<file path="config.mk">
export PLATFORM = asap7
export DESIGN_NAME = hallway_column_sequencer
export DESIGN_NICKNAME = d
export VERILOG_FILES = /design/src/rtl/hallway_column_sequencer.sv
export SDC_FILE = /design/constraint.sdc
export NUM_CORES = 1
export LEC_CHECK = 0
export BUFFER_PORTS_ARGS = -buffer_cell BUFx3_ASAP7_75t_R
export CAP_MARGIN = 20
export CORE_ASPECT_RATIO = 1.2
export CORE_MARGIN = 2.5
export CORE_UTILIZATION = 45
export CORNER = TC
export DETAILED_ROUTE_END_ITERATION = 10
export GPL_ROUTABILITY_DRIVEN = 0
export PLACE_DENSITY = 0.72
export SYNTH_ARGS = -nofsm -noshare
export SYNTH_HDL_FRONTEND = slang
export SYNTH_SLANG_ARGS = --single-unit
</file>
<file path="constraint.sdc">
# times in ps, capacitances in fF
create_clock -name clock -period 635 [get_ports clock]
set_input_delay 31.75 -clock clock [delete_from_list [all_inputs] [get_ports clock]]
set_output_delay 31.75 -clock clock [all_outputs]
set_load 1 [all_outputs]
</file>
<file path="src/rtl/hallway_column_sequencer.sv">
// Per-column tracer sequencer: on a frame tick it asks the updater for direction toggles, steps both tracers, then offers the column.
// Latency: tick sampled at edge T -> dir_enable during T..T+1, dirs updated at T+2, positions/col_valid at T+3.
// Backpressure: col_valid and column fields hold until col_ready; ticks arriving while busy are dropped and flagged on overrun.
module hallway_column_sequencer #(
  parameter int SCREEN_H   = 120,
  parameter int MIN_GAP    = 26,
  parameter int COLS       = 160,
  parameter int INIT_UPPER = 20,
  parameter int INIT_LOWER = 99
) (
  input  logic       clock,
  input  logic       reset_n,
  input  logic       frame_tick,
  input  logic       run,
  input  logic       toggle_upper,
  input  logic       toggle_lower,
  output logic       dir_enable,
  output logic [6:0] upper_pos,
  output logic [6:0] lower_pos,
  output logic       upper_dir,
  output logic       lower_dir,
  output logic       col_valid,
  input  logic       col_ready,
  output logic [7:0] col_x,
  output logic [6:0] col_upper,
  output logic [6:0] col_lower,
  output logic       busy,
  output logic       overrun
);

  localparam logic [2:0] S_IDLE   = 3'd0;
  localparam logic [2:0] S_ENABLE = 3'd1;
  localparam logic [2:0] S_SAMPLE = 3'd2;
  localparam logic [2:0] S_STEP   = 3'd3;
  localparam logic [2:0] S_EMIT   = 3'd4;

  localparam logic signed [7:0] GAP_S    = 8'(MIN_GAP);
  localparam logic signed [7:0] BOTTOM_S = 8'(SCREEN_H - 1);
  localparam logic [7:0]        LAST_X   = 8'(COLS - 1);
  localparam logic [6:0]        RST_UP   = 7'(INIT_UPPER);
  localparam logic [6:0]        RST_LO   = 7'(INIT_LOWER);

  logic [2:0] state_q, state_d;
  logic [6:0] upper_pos_q, lower_pos_q, col_upper_q, col_lower_q;
  logic       upper_dir_q, lower_dir_q;
  logic       dir_enable_q, col_valid_q, busy_q, overrun_q;
  logic [7:0] col_x_q;

  // step results, applied only in STEP
  logic signed [7:0] up_s, lo_s, cu, cl, gap;
  logic [6:0]        upper_pos_d, lower_pos_d;
  logic              upper_dir_d, lower_dir_d;

  // Next-state: fixed four-cycle walk to EMIT, then wait for the handshake
  always_comb begin
    state_d = state_q;
    case (state_q)
      S_IDLE:   if (frame_tick && run) state_d = S_ENABLE;
      S_ENABLE: state_d = S_SAMPLE;
      S_SAMPLE: state_d = S_STEP;
      S_STEP:   state_d = S_EMIT;
      S_EMIT:   if (col_valid_q && col_ready) state_d = S_IDLE;
      default:  state_d = S_IDLE;
    endcase
  end

  // One-pixel step in signed arithmetic: edge clamps first, then the gap holds (upper yields before lower)
  always_comb begin
    up_s        = signed'({1'b0, upper_pos_q});
    lo_s        = signed'({1'b0, lower_pos_q});
    upper_dir_d = upper_dir_q;
    lower_dir_d = lower_dir_q;
    cu          = upper_dir_q ? (up_s - 8'sd1) : (up_s + 8'sd1);
    cl          = lower_dir_q ? (lo_s - 8'sd1) : (lo_s + 8'sd1);
    if (upper_dir_q && (upper_pos_q == 7'd0)) begin
      cu          = up_s;
      upper_dir_d = 1'b0;
    end
    if (!lower_dir_q && (lo_s == BOTTOM_S)) begin
      cl          = lo_s;
      lower_dir_d = 1'b1;
    end
    gap = cl - cu;
    if (gap < GAP_S) begin
      cu  = up_s;
      gap = cl - cu;
      if (gap < GAP_S) cl = lo_s;
    end
    upper_pos_d = cu[6:0];
    lower_pos_d = cl[6:0];
  end

  // State, registered outputs derived from the next state, and per-state register updates
  always_ff @(posedge clock or negedge reset_n) begin
    if (!reset_n) begin
      state_q      <= S_IDLE;
      upper_pos_q  <= RST_UP;
      lower_pos_q  <= RST_LO;
      upper_dir_q  <= 1'b1;
      lower_dir_q  <= 1'b0;
      col_upper_q  <= RST_UP;
      col_lower_q  <= RST_LO;
      col_x_q      <= 8'd0;
      dir_enable_q <= 1'b0;
      col_valid_q  <= 1'b0;
      busy_q       <= 1'b0;
      overrun_q    <= 1'b0;
    end else begin
      state_q      <= state_d;
      dir_enable_q <= (state_d == S_ENABLE);
      col_valid_q  <= (state_d == S_EMIT);
      busy_q       <= (state_d != S_IDLE);
      overrun_q    <= frame_tick && run && (state_q != S_IDLE);
      if (state_q == S_SAMPLE) begin
        upper_dir_q <= upper_dir_q ^ toggle_upper;
        lower_dir_q <= lower_dir_q ^ toggle_lower;
      end
      if (state_q == S_STEP) begin
        upper_pos_q <= upper_pos_d;
        lower_pos_q <= lower_pos_d;
        upper_dir_q <= upper_dir_d;
        lower_dir_q <= lower_dir_d;
        col_upper_q <= upper_pos_d;
        col_lower_q <= lower_pos_d;
      end
      if ((state_q == S_EMIT) && col_valid_q && col_ready) begin
        col_x_q <= (col_x_q == LAST_X) ? 8'd0 : col_x_q + 8'd1;
      end
    end
  end

  assign dir_enable = dir_enable_q;
  assign upper_pos  = upper_pos_q;
  assign lower_pos  = lower_pos_q;
  assign upper_dir  = upper_dir_q;
  assign lower_dir  = lower_dir_q;
  assign col_valid  = col_valid_q;
  assign col_x      = col_x_q;
  assign col_upper  = col_upper_q;
  assign col_lower  = col_lower_q;
  assign busy       = busy_q;
  assign overrun    = overrun_q;

endmodule

</file>
## After elaboration in Yosys (flattened, before gate mapping)

Index checks and enable logic that the tools add are counted.

| storage, ports and cells | value |
|---|---|
| word-level logic and storage cells | 67 |
| input bits | 7 |
| bits in registers | 31 |
| output and inout bits | 42 |

| operators by class | value |
|---|---|
| bitwise gates (word level) | 3 |
| $add $sub $neg | 7 |
| reduce and logical (&&, ||, !) cells | 17 |
| $lt $le $gt $ge | 2 |
| muxes and demuxes | 17 |
| eq/ne operators | 11 |

Operators by type and width:

| operator | count |
|---|---|
| $mux 8 | 5 |
| $mux 7 | 3 |
| $add 7x1->8 const B | 2 |
| $lt 8x6->1 const B | 2 |
| $sub 7x1->8 const B | 2 |
| $sub 8x8->8 | 2 |
| $pmux 3 s5 | 1 |
| $add 8x1->8 const B | 1 |
| $eq 8x8->1 const B | 1 |
| $reduce_and 2->1 | 4 |
| $eq 7x5->1 const B | 1 |
| $logic_and 1x1->1 | 7 |
| $logic_not 7->1 | 1 |
| $eq 3x1->1 const B | 2 |
| $eq 3x2->1 const B | 2 |
| $eq 3x3->1 const B | 2 |
| $mux 1 | 6 |
| $mux 3 | 2 |
| $ne 2x2->1 const B | 3 |
| $reduce_bool 3->1 | 2 |
| $logic_not 3->1 | 1 |
| $reduce_bool 2->1 | 1 |
| $xor 1x1->1 | 2 |
| $logic_not 1->1 | 1 |
| $not 1->1 | 1 |

## Longest topological paths before layout

| logic depth | value |
|---|---|
| word-level depth | 7 |
| gate-level depth with buffers | 18 |
| mapped depth without buffers | 15 |

## Least setup slack after synthesis

No wires, ideal clock.

| timing path | value |
|---|---|
| path kind | register to register |
| start | register lower_dir_q, in the netlist lower_dir |
| end | register col_lower_q[4], in the netlist col_lower[4] |
| setup time | 27.9 ps |
| period minus slack after synthesis | 630.1 ps |
| required time | 607.1 ps |
| cell stages (with the launch flop) | 18 |
| path slack | 4.9 ps |
| buffers on the path | 3 |
| data arrival time | 602.1 ps |
| cells stage by stage | DFFASRHQNx1 -> BUFx6f -> AND2x4 -> AND5x2 -> OR2x4 -> BUFx2 -> INVx1 -> FAx1 -> FAx1 -> FAx1 -> XOR2x2 -> XNOR2x2 -> OA211x2 -> OR4x1 -> OA211x2 -> BUFx4f -> AO21x2 -> AOI21x1 |

| on the way | value |
|---|---|
| word-level cells in the longest chain between the ends | 7 |
| elaborated cells between the ends (all ways) | 12 |
| classes of those cells | 2 x add/sub; 2 x order compare; 1 x eq/ne; 4 x mux; 3 x reduce/logical |

RTL lines:

| what | RTL line | text |
|---|---|---|
| start: declaration | 45 | `logic upper_dir_q, lower_dir_q;` |
| start signal: assignment | 116 | `lower_dir_q <= lower_dir_q ^ toggle_lower;` |
| start signal: assignment | 122 | `lower_dir_q <= lower_dir_d;` |
| $logic_not 1->1 | 79 | `if (!lower_dir_q && (lo_s == BOTTOM_S)) begin` |
| $logic_and 1x1->1 | 79 |  |
| $mux 8 * | 79 |  |
| $sub 8x8->8, on equally long branches | 83, 86 |  |
| $lt 8x6->1, on equally long branches | 84, 87 |  |
| $ne 2x2->1 (no line) | n/a |  |
| $reduce_and 2->1 (no line) | n/a |  |
| end signal: assignment | 124 | `col_lower_q <= lower_pos_d;` |
| end: declaration | 44 | `logic [6:0] upper_pos_q, lower_pos_q, col_upper_q, col_lower_q;` |

Mark *: on every way between the ends. The rest lies on a longest branch, timed or not. The select of a mux whose other input is x is not followed.
A chain may end at the register's enable or synchronous reset.

## Final worst setup path

| timing path | value |
|---|---|
| start | register lower_dir_q, in the netlist lower_dir |
| end | register col_lower_q[2], in the netlist col_lower[2] |

The elaborated chain is that of the path after synthesis.

==> impl_metrics.py <==
metrics = {
    "synth": {
        "syn_area_um2": 47.2,
        "yosysSeqAreaShare": 0.241,
        "yosysTopAreaCell": "DFFASRHQNx1",
        "syn_inst": 354,
        "synthArstFlopShare": 1.00,
        "avgSynthCellArea_um2": 0.133,
        "synth_seq_cells": 30,
        "ys.warnings.count": 1,
        "yosys.area.top_type_share": 0.241,
        "ys_top_cells_by_area": "DFFASRHQNx1, XNOR2x2, AO211x2",
        "synth_flop_cell": "DFFASRHQNx1",
        "post_synth_num_cell_types": 50,
    },
    "clock_network": {
        "clock_latency_ps": 56,
        "cts_resized": 0,
        "h-tree-depth": 2,
        "cts_tree": "built",
        "clockBufferDepth": 2,
        "clkTransAtPathRegs_ps": 21,
        "cts_inserted_buffers": 5,
        "cts_sinks": 30,
        "cts_root_buffer": "BUFx4",
    },
    "timing": {
        "setup_viol": 0,
        "rsz0062_at_grt": "no",
        "worstMarginPinSlew_ps": 115,
        "finalHoldViolCount": 0,
        "slew_violations": 0,
        "clock.fmax_mhz": 1640,
        "holdWs_ps": 9.81,
        "setup_tns_ps": 0,
        "max_slew_margin": 0.640,
        "skew_ps": 3.89,
        "finalCritPeriodShare": 0.960,
        "fin_crit_ps": 610,
    },
    "final_layout": {
        "fillCellCount": 543,
        "drive_above_1_share": 0.454,
        "area_delta_synth_final_pct": 15.6,
        "nNetsFinal": 440,
        "num_antenna_cells": 0,
    },
    "floorplan": {
        "die_h_um": 16.2,
        "pin_count": 49,
        "fp.dieArea_um2": 233,
        "start_util": 0.470,
        "die_w_um": 14.3,
        "coreArea_um2": 100,
        "rows": 40,
    },
    "route": {
        "drcViolationCount": 0,
        "wl_mm": 1.03,
        "first_iter_violations": 63,
        "vias": 3406,
        "postRouteAntennaNets": 0,
        "wl_per_cell_um": 2.03,
        "drt-vias-per-instance": 6.72,
        "dr_wl_m4_um": 109,
        "firstDrtPassIters": 4,
        "drt-m2-wl_um": 359,
        "m3_length_um": 525,
    },
    "placement": {
        "io_buffer_count": 48,
        "dpl.hpwl_um": 841,
    },
    "critical_path": {
        "cp_data_required_time_ps": 674,
        "worstPathMaxFanout": 9,
        "crit_type": "reg -> reg",
        "cp-end-kind": "register",
        "crit_arrival_ps": 649,
        "startpoint_type": "register",
    },
    "global_route": {
        "grt_pass1_wl_mm": 1.62,
        "grt_overflow": 0,
        "gr-usage-all-layers": 0.0529,
        "grt_max_degree": 31,
        "first_global_vias": 3188,
    },
    "run": {
        "drv_cap": 0,
    },
    "worst_hold_path": {
        "hp-class": "in -> reg",
    },
    "run_status": {
        "outcome": "finished clean",
    },
}
==> layout by cell type, fill, tap and decap left out, types with 4 or more instances in the layout <==
| cell type | netlist | routed |
|---|---|---|
| NAND2x1 | 18 | 18 |
| OR4x1 | 8 | 8 |
| AO21x1 | 16 | 16 |
| INVx1 | 29 | 29 |
| AOI211x1 | 7 | 7 |
| BUFx3 | 4 | 64 |
| OAI21x1 | 13 | 13 |
| AND2x4 | 4 | 4 |
| AND2x2 | 11 | 11 |
| NOR2x1 | 13 | 13 |
| AOI21x1 | 11 | 11 |
| XNOR2x2 | 16 | 16 |
| AOI22x1 | 4 | 4 |
| TIEHIx1 | 1 | 30 |
| INVx2 | 10 | 10 |
| OR2x2 | 11 | 11 |
| AO211x2 | 8 | 8 |
| FAx1 | 7 | 7 |
| OR3x1 | 17 | 17 |
| AND4x1 | 5 | 5 |
| AO31x2 | 4 | 4 |
| OA21x2 | 16 | 16 |
| XOR2x2 | 6 | 6 |
| BUFx4 | 0 | 5 |
| OA211x2 | 9 | 9 |
| BUFx2 | 22 | 6 |
| DFFASRHQNx1 | 30 | 30 |
| AND3x1 | 8 | 8 |
==> layout make-up <==
class,count,area (um2),area share
tap,80,2.33,0.0428
clock inverter,1,0.0875,0.00160
multi-input combinational,249,30.6,0.561
sequential,30,11.4,0.209
tie,30,1.31,0.0241
timing repair buffer,70,6.04,0.111
inverter,40,1.92,0.0353
clock buffer,7,0.889,0.0163
==> per-layer routing <==
layer,vias up,part of all wire,global-route usage
M1,1312,-,-
M6,0,0,0
M2,1902,0.35,0.105
M3,164,0.51,0.112
M4,28,0.11,0.0221
M7,-,0,0
M5,0,0.035,0.0159
==> worst max-delay path, cell delays in order, from the launching register on <==
cell and delay, ps:
DFFASRHQNx1 78, AND2x4 30, AND5x2 49, OR2x4 32
NOR2x1 15, FAx1 36, FAx1 41, FAx1 48
BUFx3 30, NOR2x1 11, AO31x2 23, MAJx2 29
XNOR2x1 20, OR4x1 34, OA211x2 53, AOI21x1 32
OA21x2 29
==> Yosys cell counts, types with 3 or more instances <==
| cell type | count |
|---|---|
| NAND2x1 | 18 |
| INVx1 | 29 |
| INVx2 | 10 |
| AND4x1 | 5 |
| XOR2x2 | 6 |
| OAI21x1 | 13 |
| OR4x1 | 8 |
| DFFASRHQNx1 | 30 |
| NOR2x1 | 13 |
| AO21x2 | 3 |
| BUFx3 | 4 |
| AOI211x1 | 7 |
| OA21x2 | 16 |
| OA211x2 | 9 |
| AO211x2 | 8 |
| BUFx2 | 22 |
| MAJx2 | 3 |
| AO31x2 | 4 |
| FAx1 | 7 |
| AO21x1 | 16 |
| OR2x4 | 3 |
| XNOR2x2 | 16 |
| OR2x2 | 11 |
| AND3x1 | 8 |
| AND2x4 | 4 |
| AO22x1 | 3 |
| AOI22x1 | 4 |
| BUFx6f | 6 |
| AND2x2 | 11 |
| OR3x1 | 17 |
| AOI21x1 | 11 |
==> flip-flops by register name, summed over array words and instances, names as in the netlist <==
name,flops
col_x,8
col_lower,7
col_upper,7
state_q,2
busy,1
col_valid,1
dir_enable,1
lower_dir,1
overrun,1
upper_dir,1
==> stage by stage <==
stage / util / area, um2 / std cells / setup slack (ps)
5_1_grt: 0.544 / 54.5 / 507 / 3.76
3_3_place_gp: 0.527 / 52.9 / 490 / 19.2
4_1_cts: 0.539 / 54.1 / 501 / 7.74
3_5_place_dp: 0.527 / 52.9 / 490 / 12.1
6_report: 0.544 / 54.5 / 507 / 25.1
2_1_floorplan: - / 48.5 / 383 / 4.94
==> worst paths after layout <==
| kind | start | to | slack (ps) | depth (start not counted) |
|---|---|---|---|---|
| min in group asynchronous | reset_n | col_x[7] | 17 | 3 |
| hold / removal | toggle_lower | lower_dir | 10 | 4 |
| setup reg to reg | lower_dir | col_lower[2] | 25 | 16 |
| max in group asynchronous | reset_n | col_lower[5] | 563 | 3 |
| hold reg to reg | col_x[2] | col_x[3] | 75 | 2 |
| setup / recovery | lower_dir | col_lower[2] | 25 | 16 |
==> cells by family after synthesis <==
group	Yosys count	share of synthesized area
flip-flops	30	0.241
XOR/XNOR	24	0.0822
AND/OR/NAND/NOR	113	0.239
adder cells (fa/ha/maj)	10	0.0386
other	1	0.000927
AO/OA/AOI/OAI	102	0.288
buffers and inverters	74	0.110
==> repair_timing <==
item,in CTS,in global routing
setup buffers,0,3
setup endpoints to repair,0,6
hold endpoints to repair,25,5
hold buffers,3,3
Power is left out: the tool's default activity adds up to more than one toggle a clock period on the data nets, which glitch-free logic cannot reach.
